==> src/rtl/pipe_ctrl_pkg.sv <==
// Shared definitions for the pipeline stall/flush sequencer: FSM state
// encodings, default parameter values, counter widths and the per-stage
// control bundle together with the few bundle values the FSM drives.
package pipe_ctrl_pkg;

  // Default parameter values for pipeline_stall_ctrl.
  localparam int LOAD_STALL_CYCLES_DEF = 1;
  localparam int MEM_TIMEOUT_DEF       = 15;
  localparam int CNT_W_DEF             = 16;

  // Internal counter widths: bubble count and memory-wait timeout.
  localparam int LS_CNT_W  = 3;
  localparam int TMO_CNT_W = 8;

  typedef enum logic [1:0] {
    ST_RUN        = 2'd0,
    ST_LOAD_STALL = 2'd1,
    ST_MEM_WAIT   = 2'd2,
    ST_FLUSH      = 2'd3
  } state_e;

  // One bit per pipeline control the sequencer owns.
  typedef struct packed {
    logic pc_write;
    logic if_id_write;
    logic if_id_flush;
    logic stall;
    logic ex_mem_write;
  } ctrl_t;

  // Normal flow: every register advances.
  localparam ctrl_t CTRL_RUN = '{pc_write: 1'b1, if_id_write: 1'b1, if_id_flush: 1'b0,
                                 stall: 1'b0, ex_mem_write: 1'b1};
  // Whole pipeline frozen while data memory is busy.
  localparam ctrl_t CTRL_FREEZE = '{pc_write: 1'b0, if_id_write: 1'b0, if_id_flush: 1'b0,
                                    stall: 1'b0, ex_mem_write: 1'b0};
  // Load-use bubble: hold PC and IF/ID, zero the ID/EX controls.
  localparam ctrl_t CTRL_BUBBLE = '{pc_write: 1'b0, if_id_write: 1'b0, if_id_flush: 1'b0,
                                    stall: 1'b0 | 1'b1, ex_mem_write: 1'b1};
  // Taken branch in ID: redirect the PC and clear the wrong-path fetch.
  localparam ctrl_t CTRL_REDIRECT = '{pc_write: 1'b1, if_id_write: 1'b1, if_id_flush: 1'b1,
                                      stall: 1'b0, ex_mem_write: 1'b1};
  // FLUSH cycle: the wrong-path instruction now in ID becomes a bubble.
  localparam ctrl_t CTRL_FLUSH = '{pc_write: 1'b1, if_id_write: 1'b1, if_id_flush: 1'b1,
                                   stall: 1'b1, ex_mem_write: 1'b1};

endpackage

==> src/rtl/stall_timer.sv <==
// Loadable saturating up-counter with a terminal-count flag. Used by the
// stall sequencer both as the load-use bubble counter and as the
// memory-wait timeout counter.
module stall_timer
  #(parameter int             W    = 8,
    parameter logic [W-1:0]   TERM = '1)
  (input  logic         clk,
   input  logic         reset,
   input  logic         load_i,
   input  logic [W-1:0] load_val_i,
   input  logic         inc_i,
   output logic         tc_o);

  logic [W-1:0] count_q, count_d;

  // Next count: load wins over increment; increment stops at all-ones.
  always_comb begin
    // NOTE: assigning the default first means every path drives count_d, so no latch is inferred.
    count_d = count_q;
    if (load_i) begin
      count_d = load_val_i;
    end else if (inc_i && (count_q != '1)) begin
      count_d = count_q + 1'b1;
    end
  end

  // Count register, cleared asynchronously.
  always_ff @(posedge clk or posedge reset) begin
    // NOTE: non-blocking assignments keep every flop sampling pre-edge values, avoiding simulation races.
    if (reset) begin
      count_q <= '0;
    end else begin
      count_q <= count_d;
    end
  end

  assign tc_o = (count_q == TERM);

endmodule

==> src/rtl/pipeline_stall_ctrl.sv <==
// Central stall/flush sequencer for the 5-stage pipeline. Arbitrates memory
// waits, load-use hazards and taken branches (in that priority) and drives the
// per-stage write enables, flush and bubble controls combinationally from the
// current state and inputs, so a hazard takes effect in the cycle it is raised.
// Optional build macro PIPE_PERF_CNT_EN adds saturating performance counters
// (stall_cycles, flush_count, mem_wait_cycles) and the CNT_W parameter.
module pipeline_stall_ctrl
  import pipe_ctrl_pkg::*;
  #(parameter int LOAD_STALL_CYCLES = LOAD_STALL_CYCLES_DEF,
    parameter int MEM_TIMEOUT       = MEM_TIMEOUT_DEF
`ifdef PIPE_PERF_CNT_EN
    ,
    parameter int CNT_W             = CNT_W_DEF
`endif
  )
  (input  logic       clk,
   input  logic       reset,
   input  logic       load_use_hazard,
   input  logic       branch_taken_ID,
   input  logic       dmem_req,
   input  logic       dmem_ready,
   output logic       PCWrite,
   output logic       IF_ID_Write,
   output logic       IF_ID_Flush,
   output logic       Stall,
   output logic       EX_MEM_Write,
   output logic       mem_error,
   output logic [1:0] state_o
`ifdef PIPE_PERF_CNT_EN
   ,
   output logic [CNT_W-1:0] stall_cycles,
   output logic [CNT_W-1:0] flush_count,
   output logic [CNT_W-1:0] mem_wait_cycles
`endif
  );

  // The bubble counter holds the number of bubbles already inserted, so the
  // stall ends in the cycle whose bubble brings the count to LOAD_STALL_CYCLES.
  localparam logic [LS_CNT_W-1:0]  LS_TERM  = LS_CNT_W'(LOAD_STALL_CYCLES - 1);
  localparam logic [TMO_CNT_W-1:0] TMO_TERM = TMO_CNT_W'(MEM_TIMEOUT);

  state_e state_q, state_d;
  state_e ret_q, ret_d;        // state to resume after a memory wait
  logic   mem_err_q, mem_err_d;
  ctrl_t  ctrl;

  logic mem_stall;
  logic ls_load, ls_inc, ls_tc;
  logic tmo_load, tmo_inc, tmo_tc;

  assign mem_stall = dmem_req & ~dmem_ready;

  stall_timer #(.W(LS_CNT_W), .TERM(LS_TERM)) u_load_timer (
    .clk        (clk),
    .reset      (reset),
    .load_i     (ls_load),
    .load_val_i (LS_CNT_W'(1)),
    .inc_i      (ls_inc),
    .tc_o       (ls_tc)
  );

  stall_timer #(.W(TMO_CNT_W), .TERM(TMO_TERM)) u_mem_timer (
    .clk        (clk),
    .reset      (reset),
    .load_i     (tmo_load),
    .load_val_i (TMO_CNT_W'(1)),
    .inc_i      (tmo_inc),
    .tc_o       (tmo_tc)
  );

  // Next-state, resume-state and control-bundle decode.
  always_comb begin
    state_d   = state_q;
    ret_d     = ret_q;
    mem_err_d = mem_err_q;
    ctrl      = CTRL_RUN;
    ls_load   = 1'b0;
    ls_inc    = 1'b0;
    tmo_load  = 1'b0;
    tmo_inc   = 1'b0;

    unique case (state_q)
      ST_RUN: begin
        if (mem_stall) begin
          ctrl     = CTRL_FREEZE;
          state_d  = ST_MEM_WAIT;
          ret_d    = ST_RUN;
          tmo_load = 1'b1;
        end else if (load_use_hazard) begin
          // A simultaneous branch is dropped: its operands are stale.
          ctrl = CTRL_BUBBLE;
          if (LOAD_STALL_CYCLES > 1) begin
            state_d = ST_LOAD_STALL;
            ls_load = 1'b1;
          end
        end else if (branch_taken_ID) begin
          ctrl    = CTRL_REDIRECT;
          state_d = ST_FLUSH;
        end
      end

      ST_LOAD_STALL: begin
        if (mem_stall) begin
          // Bubble count is held, so the stall resumes where it left off.
          ctrl     = CTRL_FREEZE;
          state_d  = ST_MEM_WAIT;
          ret_d    = ST_LOAD_STALL;
          tmo_load = 1'b1;
        end else begin
          ctrl   = CTRL_BUBBLE;
          ls_inc = 1'b1;
          if (ls_tc) begin
            state_d = ST_RUN;
          end
        end
      end

      ST_MEM_WAIT: begin
        if (dmem_ready) begin
          state_d = ret_q;
        end else if (tmo_tc) begin
          // Abort: flag the error, release the pipeline, drop pending work.
          mem_err_d = 1'b1;
          state_d   = ST_RUN;
        end else begin
          ctrl    = CTRL_FREEZE;
          tmo_inc = 1'b1;
        end
      end

      ST_FLUSH: begin
        if (mem_stall) begin
          ctrl     = CTRL_FREEZE;
          state_d  = ST_MEM_WAIT;
          ret_d    = ST_FLUSH;
          tmo_load = 1'b1;
        end else begin
          ctrl    = CTRL_FLUSH;
          state_d = ST_RUN;
        end
      end

      default: state_d = ST_RUN;
    endcase

    // Pipeline runs freely while reset is held, whatever the inputs say.
    if (reset) begin
      ctrl = CTRL_RUN;
    end
  end

  // State, resume-state and sticky error registers.
  always_ff @(posedge clk or posedge reset) begin
    if (reset) begin
      state_q   <= ST_RUN;
      ret_q     <= ST_RUN;
      mem_err_q <= 1'b0;
    end else begin
      state_q   <= state_d;
      ret_q     <= ret_d;
      mem_err_q <= mem_err_d;
    end
  end

  assign PCWrite      = ctrl.pc_write;
  assign IF_ID_Write  = ctrl.if_id_write;
  assign IF_ID_Flush  = ctrl.if_id_flush;
  assign Stall        = ctrl.stall;
  assign EX_MEM_Write = ctrl.ex_mem_write;
  assign mem_error    = mem_err_q;
  assign state_o      = state_q;

`ifdef PIPE_PERF_CNT_EN
  logic [CNT_W-1:0] stall_cnt_q, flush_cnt_q, memw_cnt_q;

  // Saturating performance counters.
  always_ff @(posedge clk or posedge reset) begin
    if (reset) begin
      stall_cnt_q <= '0;
      flush_cnt_q <= '0;
      memw_cnt_q  <= '0;
    end else begin
      if (ctrl.stall && (stall_cnt_q != '1)) begin
        stall_cnt_q <= stall_cnt_q + 1'b1;
      end
      if ((state_d == ST_FLUSH) && (state_q != ST_FLUSH) && (flush_cnt_q != '1)) begin
        flush_cnt_q <= flush_cnt_q + 1'b1;
      end
      if ((state_q == ST_MEM_WAIT) && (memw_cnt_q != '1)) begin
        memw_cnt_q <= memw_cnt_q + 1'b1;
      end
    end
  end

  assign stall_cycles    = stall_cnt_q;
  assign flush_count     = flush_cnt_q;
  assign mem_wait_cycles = memw_cnt_q;
`endif

endmodule

==> config.mk <==
export PLATFORM = asap7
export DESIGN_NAME = pipeline_stall_ctrl
export DESIGN_NICKNAME = d
export VERILOG_FILES = /design/src/rtl/pipe_ctrl_pkg.sv /design/src/rtl/stall_timer.sv /design/src/rtl/pipeline_stall_ctrl.sv
export SDC_FILE = /design/constraint.sdc
export NUM_CORES = 1
export LEC_CHECK = 0
export BUFFER_PORTS_ARGS = -buffer_cell BUFx4_ASAP7_75t_R
export CORE_UTILIZATION = 35
export CORNER = BC
export CTS_CLUSTER_SIZE = 25
export DETAILED_ROUTE_END_ITERATION = 6
export PLACE_DENSITY = 0.59
export SETUP_SLACK_MARGIN = 30.0
export SYNTH_ARGS = -nofsm -noshare
export SYNTH_HDL_FRONTEND = slang
export SYNTH_SLANG_ARGS = --single-unit
==> constraint.sdc <==
# times in ps, capacitances in fF
create_clock -name clk -period 286 [get_ports clk]
set_input_delay 57.2 -clock clk [delete_from_list [all_inputs] [get_ports clk]]
set_output_delay 57.2 -clock clk [all_outputs]
set_load 3 [all_outputs]
-- Word-level counts from Yosys, hierarchy flattened
Index checks and enable logic that the tools add are counted.
- bits in registers: 16
- input port bits: 6
- logic and storage cells: 63
- add/subtract/negate cells: 2
- eq/ne operators: 13
- mux-type cells: 31
- bitwise operators: 2
- reductions and logical operators: 10
- operator list (cell ; number):
    2-to-1 mux 5 bit ; 6
    2-to-1 mux 2 bit ; 12
    case mux 5 bit (4 select lines) ; 1
    2-to-1 mux 8 bit ; 2
    inequality test 3 bit (second input constant) ; 5
    adder 8 x 1 -> 8 bit (second input constant) ; 1
    equality test 8 x 4 -> 1 bit (second input constant) ; 1
    inequality test 8 bit (second input constant) ; 1
    case mux 2 bit (4 select lines) ; 1
    AND reduction 4 bit ; 2
    2-to-1 mux 1 bit ; 7
    inequality test 2 bit (second input constant) ; 3
    case mux 2 bit (3 select lines) ; 1
    equality test 2 bit (second input constant) ; 2
    adder 3 x 1 -> 3 bit (second input constant) ; 1
    zero test 3 bit ; 1
    2-to-1 mux 3 bit ; 1
    AND reduction 3 bit ; 1
    nonzero test 3 bit ; 1
    OR reduction 3 bit ; 1
    equality test 2 x 1 -> 1 bit (second input constant) ; 1
    logical AND 1 bit ; 2
    zero test 2 bit ; 1
    nonzero test 2 bit ; 1
    other kinds (2) ; 2

-- Longest topological paths before layout
Gate-level depths: netlist of the first run.
- word-level depth: 7
- mapped depth: 7
- gate-level depth less buffers: 5

-- Modules after synthesis
From an unflattened synthesis of the first run, not the netlist that was laid out.
- cell total of the unflattened synthesis: 131
- area, all modules: 16.286 µm²
- modules (own cells, without submodules) (module ; instances ; cells an instance ; area each (µm²) ; sequential area each (µm²)):
    stall_timer (u_mem_timer) ; 1 ; 61 ; 7.800 ; 3.033
    pipeline_stall_ctrl ; 1 ; 49 ; 5.788 ; 1.895
    stall_timer (u_load_timer) ; 1 ; 21 ; 2.697 ; 1.137

-- Least setup slack after synthesis of the first run
Ideal clock, no wire load.
- path type: reg-to-output
- start point: reg u_mem_timer.count_q[6]
- end point: out PCWrite
- arrival time: 178.2 ps
- data required time: 228.8 ps
- setup slack: 50.6 ps
- cell stages (with the launch flop): 7
- cells stage by stage: DFFASRHQNx1 > AND4x1 > AND5x2 > OR3x1 > AND3x1 > OR3x1 > BUFx2
- longest elaborated chain between the ends: 5
- RTL lines (element ; RTL line ; RTL):
    from (decl) ; stall_timer.sv:14 ; logic [W-1:0] count_q, count_d;
    from (signal assigned) ; stall_timer.sv:33 ; count_q <= count_d;
    equality test 8 x 4 -> 1 bit ; stall_timer.sv:37 ; assign tc_o = (count_q == TERM);
    2-to-1 mux 5 bit ; pipeline_stall_ctrl.sv:121 ; end else if (tmo_tc) begin
    2-to-1 mux 5 bit ; pipeline_stall_ctrl.sv:119 ; if (dmem_ready) begin
    case mux 5 bit (4 select lines) ; pipeline_stall_ctrl.sv:82 ; unique case (state_q)
    2-to-1 mux 5 bit ; pipeline_stall_ctrl.sv:147 ; if (reset) begin
    to (decl) ; pipeline_stall_ctrl.sv:22 ; output logic PCWrite,
No other way between the ends.

-- Final worst setup path of the first run
- start point: reg state_q[0], in the netlist state_o[0]
- end point: out EX_MEM_Write
- longest elaborated chain between the ends: 3
- elaborated cells on any way between the ends: 6
- RTL lines (element ; RTL line ; RTL):
    from (decl) ; pipeline_stall_ctrl.sv:42 ; state_e state_q, state_d;
    from (signal assigned) ; pipeline_stall_ctrl.sv:159 ; state_q <= state_d;
    equality test 2 bit (tied with other cells) ; pipeline_stall_ctrl.sv:82 ;
    case mux 5 bit (4 select lines) * ; pipeline_stall_ctrl.sv:82 ;
    2-to-1 mux 5 bit * ; pipeline_stall_ctrl.sv:147 ;
    to (decl) ; pipeline_stall_ctrl.sv:26 ; output logic EX_MEM_Write,
Mark *: on every way between the ends. The rest lies on a longest branch, timed or not.

==> summary.md, run 1 <==
| Metric | Value |
|---|---|
| Status | finished, final reports clean |
| Reg clk slew, reported paths | 20 ps |
| RSZ-0062 raised after global routing | true |
| Largest net degree at the start of global routing | 16 |
| Total GRT Usage | under 10% |
| Sw Pwr | 0.000149 W |
| CP Launch Type | flop |
| CTS Buf Count | 3 |
| Die Width | 8.60 um |
| Vias in the first global route | 1071 |
| Crit path arrival time | 205 ps |
| Most frequent cells in the layout | DFFASRHQNx1, TIEHIx1, INVx1, OR3x1, BUFx4 |
| Combinational power share | about 54% |
| First-pass GRT wire length | 470 um |
| Core area | between 40 and 50 sq um |
| Synth Instances | 115 |
| Nets | 156 |
| Post-route minimum period | 262 ps |
| Remaining DRCs | 0 |
| CP required | ~230 ps |
| Final Setup Violations | 0 |
| CTS tree | done |
| Leak Pwr | around 10 nW |
| Seq/Total Area, Yosys | 39.7% |
| DP Area | 18.2 sq um |
| Post-synthesis cell area | 15.3 sq um |
| Seq cells post-synth | 16 |
| Wire per inst | 1.42 um |
| Max Root-Sink Buffers | 2 |
| Setup crit end kind | output pin |
| Setup tns final | 0 ps |
| Yosys warnings | 1 |
| Initial Utilization | approximately 36% |
| Worst R2R Start | u_mem_timer.count_q[1] |
| Share of post-route cells with drive strength above 1 | 30.9% |
| Max-slew violations | 0 |
| M4 Usage GRT | around 1.4% |
| Hold slack | around 28 ps |
| Max-slew headroom | 86.9% |
| Final period utilization | 91.5% |
| DRC marker count from the first detailed-route iteration | 12 |
| Power Dens Cells | about 19000 nW/um^2 |
| Initial DRT Pass Iterations | 2 |
| Final Hold Viols | 0 |
| Worst-Skew Late Latency | 33 ps |
| Ant diodes | 0 |
| Via density per instance | 5.80 |
| Die Y | 8.60 um |
| Final WL | between 200 and 300 um |
| # rows | 24 |
| Final Wtd Congestion | 0.504 |
| Clk sinks | 16 |
| M2 Resource Use GR | between 10% and 20% |
| Peak supply drop | approximately 0.0025 V |
| Area grow syn2layout | 25.6% |
| CTS H-tree lvls | 1 |
| Global routing's busiest layer | M2 |
| Crit path kind | reg -> out |
| PortBufs | 13 |
| Max cap viols | 0 |
| Worst Skew | 2.93 ps |
| Class of the worst hold path | in -> async |
| Int Pwr | ~0.00021 W |
| Fmax | 3820 MHz |
| GRT overflow | 0 |
| Unique cell type count in the Yosys netlist | 31 |
| Slew @ Worst Pin | 42.0 ps |
| Avg Synthesized Cell Area | 0.133 sq um |
| DP Wirelength | 213 um |
| Reg power frac | slightly above 30% |
| Post-layout util | 45.3% |
| M3 GRT Util | 9.24% |
| Worst Setup SP | state_o[0] |
| Total number of vias | 1143 |
| Final instance area | 19.2 sq um |
| Switch share | 41.1% |
| Clock share of power | around 16% |
| Post-route ant nets | 0 |
| Crit path max fanout | 8 |
| IO Count | 14 |
| CTS root buffer | BUFx2 |
| Die area | around 74 sq um |
## through the flow
stage | total power, W | worst slack, ps | cells
floorplan | 0.000274 | 50.6 | 130
global placement | 0.000296 | 35.3 | 187
detailed placement | 0.000298 | 32.3 | 187
CTS | 0.000365 | 24.0 | 196
global route | 0.000375 | 18.4 | 197
finish | 0.000363 | 24.3 | 197
## registers in the layout, summed over array words and instances, names as in the netlist
name                  cells
u_mem_timer.count_q       8
u_load_timer.count_q      3
ret_q                     2
state_o                   2
mem_error                 1
## layer usage
layer	wire [um]	part of all wire (%)
M2	115	41
M3	136	49
M4	19	6.8
M5	7	2.5
M6	0	0
M7	0	0
## worst paths after layout
path / depth (start not counted) / slack [ps] / to
setup / recovery: 5 / 24 / EX_MEM_Write
hold / removal: 2 / 28 / state_o[0]
setup reg to reg: 6 / 81 / u_mem_timer.count_q[3]
hold reg to reg: 1 / 37 / mem_error
max in group asynchronous: 3 / 218 / u_mem_timer.count_q[7]
min in group clk: 1 / 37 / mem_error
## power by group through the flow
stage / registers, W / logic (W) / clock network [W]
floorplan: 0.000117 / 0.000157 / 0
global placement: 0.000122 / 0.000173 / 0
detailed placement: 0.000123 / 0.000175 / 0
CTS: 0.000111 / 0.000196 / 0.0000587
global route: 0.000112 / 0.000203 / 0.0000605
finish: 0.000111 / 0.000195 / 0.0000574
## repair_timing
action | 4_1_cts | 5_1_grt
setup endpoints to repair | 3 | 3
setup buffers | 5 | 1
pin swaps | 4 | 0
resized for setup | 2 | 0
hold buffers | 0 | 0
## Yosys cell counts
master,n,area (sq um)
AND2x2,3,0.262
AND3x1,6,0.525
AND4x1,3,0.306
AND5x2,1,0.292
AO21x1,5,0.437
AO221x1,1,0.146
AO32x2,1,0.131
AOI21x1,2,0.233
AOI22x1,1,0.146
BUFx2,3,0.219
BUFx3,1,0.0875
BUFx6f,2,0.292
DFFASRHQNx1,16,6.07
INVx1,15,0.656
INVx2,1,0.0583
INVx6,1,0.117
NAND2x1,8,0.700
NOR2x1,5,0.437
NOR3x1,1,0.160
OA211x2,3,0.350
OA21x2,4,0.408
OAI21x1,6,0.700
OAI22x1,1,0.146
OR2x2,2,0.175
OR3x1,12,1.05
OR3x2,3,0.306
OR3x4,1,0.131
OR4x1,4,0.408
OR5x1,1,0.117
TIEHIx1,1,0.0437
XNOR2x2,1,0.160
## worst max-delay path, cell delays in order, from the launching register on
cell and delay, ps:
DFFASRHQNx1 57, INVx6 11, OR3x2 34, OR2x2 29, AO21x1 19, BUFx4 20
## cell type report
| class | count | area, sq um |
|---|---|---|
| well taps | 48 | 1.40 |
| inverters | 17 | 0.831 |
| repair buffers | 21 | 2.06 |
| clock buffers | 4 | 0.394 |
| fillers | 239 | 23.2 |
| multi-input cells | 75 | 7.73 |
| flip-flops and latches | 16 | 6.07 |
| tie cells | 16 | 0.700 |
## kinds of logic after synthesis
kind of cell / synth area share, %
flip-flops: 39.7
other: 0.287
buffers and inverters: 9.36
AO/OA/AOI/OAI: 17.7
XOR/XNOR: 1.05
AND/OR/NAND/NOR: 31.9
(Power assumes the default switching activity.)
==> inputs of run 2 (changes only) <==
PLACE_DENSITY = 0.52   (was 0.59)
SKIP_CTS_REPAIR_TIMING = 1   (was default)
==> run 2 against run 1 <==
Compared with the run above:
- sequential power is essentially flat
- core utilization increased by 1.4 points
- clock-buffer cell count unchanged
- largest power group unchanged
- non-clock buffer count rose by 6
- global-route usage rose by 0.25 points
- clock power rose by 2%
- flip-flop and latch count stayed put
- power rose by 5.2%
- via count grew 1.2%
==> summary.md, run 2 (same netlist as run 1, synthesis figures left out) <==
| Metric | Value |
|---|---|
| Status | finished, final reports clean (unchanged) |
| Area grow syn2layout | 29.4% (was 25.6%) |
| R2R cell count | 6 (unchanged) |
| DP Area | 18.2 sq um (unchanged) |
| Wire per inst | 1.51 um (was 1.42 um) |
| Most used cell, CP | OR3x1 |
| DRC marker count from the first detailed-route iteration | 30 (was 12) |
| Largest net degree at the start of global routing | 17 (was 16) |
| Crit path kind | reg -> out (unchanged) |
| Setup tns final | 0 ps (unchanged) |
| CTS root buffer | BUFx2 (unchanged) |
| Kind of cell adding the most delay to the critical path | simple AND/OR/NAND/NOR gates (unchanged) |
| Worst-Skew Late Latency | 33 ps (about the same) |
| Setup crit end kind | output pin (unchanged) |
| Critical path, cell by cell | INVx1 > AND5x2 > OR3x1 > AND3x1 > OR3x1 > BUFx4f (was INVx6 > OR3x2 > OR2x2 > AO21x1 > BUFx4) |
| Class of the worst hold path | reg -> reg (was in -> async) |
| Die area | 74.0 sq um (unchanged) |
| Worst R2R Start | u_mem_timer.count_q[0] (was u_mem_timer.count_q[1]) |
| CP required | 229 ps (about the same) |
| GRT overflow | 0 (unchanged) |
| Slowest cell on the critical path | DFFASRHQNx1 (unchanged) |
| DP Worst Slack | 31.9 ps (was 32.3 ps) |
| Die Width | 8.60 um (unchanged) |
| Crit path arrival time | 206 ps (was 205 ps) |
| Non-Filler Instances | 203 (was 197) |
| # rows | 24 (unchanged) |
| Share of post-route cells with drive strength above 1 | 33.5% (was 30.9%) |
| Final Hold Viols | 0 (unchanged) |
| Slew @ Worst Pin | 42.1 ps (was 42.0 ps) |
| Max-slew headroom | 86.8% (was 86.9%) |
| Total GRT Usage | 5.19% (was 4.93%) |
| Final instance area | 19.8 sq um (was 19.2 sq um) |
| RSZ-0062 raised after global routing | true (unchanged) |
| CTS H-tree lvls | 1 (unchanged) |
| Via density per instance | 5.70 (was 5.80) |
| Hold path start | mem_error |
| Max cap viols | 0 (unchanged) |
| CTS tree | done (unchanged) |
| DP Wirelength | 225 um (was 213 um) |
| FF/Latch Area | 6.07 sq um (unchanged) |
| Ant diodes | 0 (unchanged) |
| Final WL | 306 um (was 279 um) |
| Critical Path Max Stage Delay | 57 ps (about the same) |
| Worst Skew | 2.25 ps (was 2.93 ps) |
| Final Setup Violations | 0 (unchanged) |
| Largest registers | u_mem_timer.count_q: 8 flops, u_load_timer.count_q: 3 flops (unchanged) |
| Most frequent cells in the layout | DFFASRHQNx1, TIEHIx1, INVx1, BUFx3, OR3x1 (was DFFASRHQNx1, TIEHIx1, INVx1, OR3x1, BUFx4) |
| Worst setup margin | 22.6 ps (was 24.3 ps) |
| PortBufs | 13 (unchanged) |
| Initial Utilization | 36.1% (unchanged) |
| Vias in the first global route | 1090 (was 1071) |
| Peak supply drop | 0.00346 V (was 0.00251 V) |
| Leak Pwr | 11.2 nW (was 10.4 nW) |
| Max FFs per register | 8 (unchanged) |
| First-pass GRT wire length | 490 um (was 470 um) |
| CP Launch Type | flop (unchanged) |
| CTS Buf Count | 3 (unchanged) |
| IO Count | 14 (unchanged) |
| Core area | 42.3 sq um (unchanged) |
| Die Y | 8.60 um (unchanged) |
| FF-to-FF End | u_mem_timer.count_q[3] (unchanged) |
| Reg-to-reg setup timing slack | 84 ps (was 81 ps) |
| Max-slew violations | 0 (unchanged) |
| Power Dens Cells | 19400 nW/um^2 (was 19000 nW/um^2) |
| Nets | 162 (was 156) |
| Initial DRT Pass Iterations | 2 (unchanged) |
| Remaining DRCs | 0 (unchanged) |
| Post-route minimum period | 263 ps (was 262 ps) |
| Final period utilization | 92.1% (was 91.5%) |
| Fmax | 3800 MHz (was 3820 MHz) |
| Crit path max fanout | 6 (was 8) |
| Hold depth | 1 |
| Reg clk slew, reported paths | 22 ps (was 20 ps) |
| Worst hold path endpoint | mem_error |
| WP buf/inv | 2 (unchanged) |
| Multi-input gate area in the final layout | 7.73 sq um (unchanged) |
| Fill cells | 238 (was 239) |
| Post-route ant nets | 0 (unchanged) |
| Placed Instances | 187 (unchanged) |
| Top reg by flops | u_mem_timer.count_q (unchanged) |
| Final Wtd Congestion | 0.518 (was 0.504) |
| Clk sinks | 16 (unchanged) |
| Max Root-Sink Buffers | 2 (unchanged) |
| Total number of vias | 1157 (was 1143) |
-- run 2: area by class of cell --
| cell class | count | share of cell area [%] |
|---|---|---|
| multi-input cells | 75 | 39.1 |
| flip-flops and latches | 16 | 30.7 |
| repair buffers | 27 | 13.4 |
| well taps | 48 | 7.08 |
| inverters | 17 | 4.21 |
| tie cells | 16 | 3.54 |
| clock buffers | 4 | 1.99 |
-- run 2: power breakdown --
| part | internal [W] | switching (W) | total (W) |
|---|---|---|---|
| Clock | 0.0000299 | 0.0000289 | 0.0000588 |
| Combinational | 0.000104 | 0.000109 | 0.000212 |
| Sequential | 0.0000937 | 0.0000175 | 0.000111 |
| Total | 0.000227 | 0.000155 | 0.000382 |
-- run 2: per-layer routing --
layer	vias up	wire length, um	GRT usage, %	share of wire (%)
M3	39	162	10.5	53
M7	-	0	0	0
M4	8	20	1.92	6.5
M5	0	5	1.49	1.6
M6	0	0	0	0
M2	650	119	11.1	39
M1	460	-	-	-
-- run 2: worst max path at each step --
stage,cells after the start,endpoint,startpoint,slack [ps]
2_1_floorplan,6,PCWrite,u_mem_timer.count_q[6],51
3_3_place_gp,7,PCWrite,dmem_ready,35
3_5_place_dp,7,PCWrite,dmem_ready,32
4_1_cts,6,PCWrite,u_mem_timer.count_q[6],8
5_1_grt,6,PCWrite,u_mem_timer.count_q[4],15
6_report,6,PCWrite,u_mem_timer.count_q[1],23
-- run 2: worst register-to-register path, stage delays in order, from the launching register on --
cell	delay, ps
DFFASRHQNx1	49
BUFx3	20
OR4x1	30
OR3x2	34
NOR3x1	21
AO21x1	16
AO32x2	20
-- run 2: through the flow --
stage	hold WS [ps]	power, W	utilization, %
2_1_floorplan	35.8	0.000274	-
3_3_place_gp	38.9	0.000298	43.0
3_5_place_dp	37.5	0.000298	43.0
4_1_cts	38.4	0.000356	44.0
5_1_grt	39.6	0.000395	46.7
6_report	38.5	0.000382	46.7
==> inputs of run 3 (changes only) <==
PLACE_DENSITY = default   (was 0.52)
==> run 3 against run 2 <==
Compared with the run above:
- die area unchanged
- flip-flop and latch count did not move
- sequential power hardly changed
- clock power fell by 32%
- power down 6.8%
- first-iteration DRC count down 83%
- highest routed layer unchanged
- critical path type unchanged
- non-clock buffer count fell by 1
==> summary.md, run 3 (same netlist as run 1, synthesis figures left out) <==
| Metric | Value |
|---|---|
| Initial Utilization | 36.1% (unchanged) |
| Hold path start | mem_error (unchanged) |
| DRC marker count from the first detailed-route iteration | 5 (was 30) |
| Post-route ant nets | 0 (unchanged) |
| Class of the worst hold path | reg -> reg (unchanged) |
| Multi-input gate area in the final layout | 7.73 sq um (unchanged) |
| Post-route minimum period | 262 ps (was 263 ps) |
| Crit path kind | reg -> out (unchanged) |
| Setup tns final | 0 ps (unchanged) |
| Max-slew headroom | 80.8% (was 86.8%) |
| Status | finished, final reports clean (unchanged) |
| Max Root-Sink Buffers | 2 (unchanged) |
| Area grow syn2layout | 27.3% (was 29.4%) |
| Die area | 74.0 sq um (unchanged) |
| Crit path arrival time | 204 ps (was 206 ps) |
| Final Hold Viols | 0 (unchanged) |
| CTS H-tree lvls | 1 (unchanged) |
| Max FFs per register | 8 (unchanged) |
| Reg clk slew, reported paths | 20 ps (was 22 ps) |
| Leak Pwr | 10.9 nW (was 11.2 nW) |
| GRT overflow | 0 (unchanged) |
| Share of post-route cells with drive strength above 1 | 32.7% (was 33.5%) |
| Wire length on M3 | 138 um (was 162 um) |
| Ant diodes | 0 (unchanged) |
| # rows | 24 (unchanged) |
| Power Dens Cells | 18300 nW/um^2 (was 19400 nW/um^2) |
| Worst R2R Start | u_mem_timer.count_q[1] (was u_mem_timer.count_q[0]) |
| Vias in the first global route | 1025 (was 1090) |
| Total GRT Usage | 4.83% (was 5.19%) |
| Placed Instances | 187 (unchanged) |
| Slew @ Worst Pin | 61.4 ps (was 42.1 ps) |
| M2 Wirelength | 113 um (was 119 um) |
| Largest registers | u_mem_timer.count_q: 8 flops, u_load_timer.count_q: 3 flops (unchanged) |
| Final Wtd Congestion | 0.504 (was 0.518) |
| Power after layout | 0.000357 W (was 0.000382 W) |
| PortBufs | 13 (unchanged) |
| Worst Skew | 2.32 ps (was 2.25 ps) |
| CTS root buffer | BUFx2 (unchanged) |
| CTS Buf Count | 3 (unchanged) |
| Max cap viols | 0 (unchanged) |
| Non-Filler Instances | 201 (was 203) |
| Initial DRT Pass Iterations | 3 (was 2) |
| Top reg by flops | u_mem_timer.count_q (unchanged) |
| CP required | 229 ps (about the same) |
| Remaining DRCs | 0 (unchanged) |
| Nets | 161 (was 162) |
| Largest net degree at the start of global routing | 12 (was 17) |
| Peak supply drop | 0.00292 V (was 0.00346 V) |
| Wire per inst | 1.42 um (was 1.51 um) |
| IO Count | 14 (unchanged) |
| Clk sinks | 16 (unchanged) |
| DP Wirelength | 217 um (was 225 um) |
| Final period utilization | 91.5% (was 92.1%) |
| CP Launch Type | flop (unchanged) |
| Final WL | 286 um (was 306 um) |
| Final Setup Violations | 0 (unchanged) |
| Die Width | 8.60 um (unchanged) |
| Core area | 42.3 sq um (unchanged) |
| CTS tree | done (unchanged) |
| Via density per instance | 5.88 (was 5.70) |
| Most frequent cells in the layout | DFFASRHQNx1, TIEHIx1, INVx1, BUFx3, OR3x1 (unchanged) |
| FF/Latch Area | 6.07 sq um (unchanged) |
| Max-slew violations | 0 (unchanged) |
| Hold slack | 36.9 ps (was 38.5 ps) |
| Setup crit end kind | output pin (unchanged) |
| Fmax | 3820 MHz (was 3800 MHz) |
| RSZ-0062 raised after global routing | true (unchanged) |
| First-pass GRT wire length | 467 um (was 490 um) |
| Crit path max fanout | 5 (was 6) |
| Worst Setup SP | u_mem_timer.count_q[4] (was u_mem_timer.count_q[1]) |
| Worst-Skew Late Latency | 32 ps (was 33 ps) |
| Total number of vias | 1181 (was 1157) |
| WL M4 | 21 um (was 20 um) |
| Die Y | 8.60 um (unchanged) |
| Fill cells | 234 (was 238) |
## run 3: cell count changes in the layout (fill, tap and decap cells not counted), sizes merged
cell | previous run | this run
BUF | 31 | 29
## run 3: worst max-delay path, cell delays in order (launching register included)
cell         delay (ps)
DFFASRHQNx1          52
AND4x1               27
AND5x2               28
OR3x1                14
AND3x1               17
OR3x1                17
BUFx4f               16
## run 3: worst paths after layout
check                           slack (ps)                      to  cells past startpoint
min in group asynchronous               43              state_o[0]                      2
worst min-delay path                    37               mem_error                      1
worst max-delay path                    24             IF_ID_Write                      6
worst min register to register          37               mem_error                      1
worst max register to register          75  u_mem_timer.count_q[3]                      6
max in group asynchronous              197                ret_q[1]                      3
## run 3: final cells by class
cell class / count / area share (%)
tap: 48 / 7.20
timing repair buffer: 26 / 12.8
inverter: 17 / 4.28
sequential: 16 / 31.2
clock buffer: 3 / 1.13
multi-input combinational: 75 / 39.8
tie: 16 / 3.60
## run 3: layer usage
layer / share of wire [%] / vias to the layer above / global-route usage [%]
M7: 0 / - / 0
M6: 0 / 0 / 0
M5: 4.2 / 0 / 2.01
M4: 7.3 / 13 / 1.43
M3: 48 / 67 / 9.49
M2: 40 / 644 / 10.5
M1: - / 457 / -
## run 3: report_power, final
group          total [W]  leakage (nW)  internal, W  switching (W)
combinational   0.000204          8.99    0.0000982       0.000106
sequential      0.000112          1.81    0.0000938      0.0000187
clock          0.0000402         0.130    0.0000143      0.0000258
## run 3: through the flow
stage               utilization, %  setup slack [ps]  cell area, sq um
global placement              43.0              33.3              18.2
CTS                           43.6              11.6              18.4
finish                        45.9              24.4              19.4
global route                  45.9              19.4              19.4
detailed placement            43.0              31.6              18.2
floorplan                        -              50.6              15.9
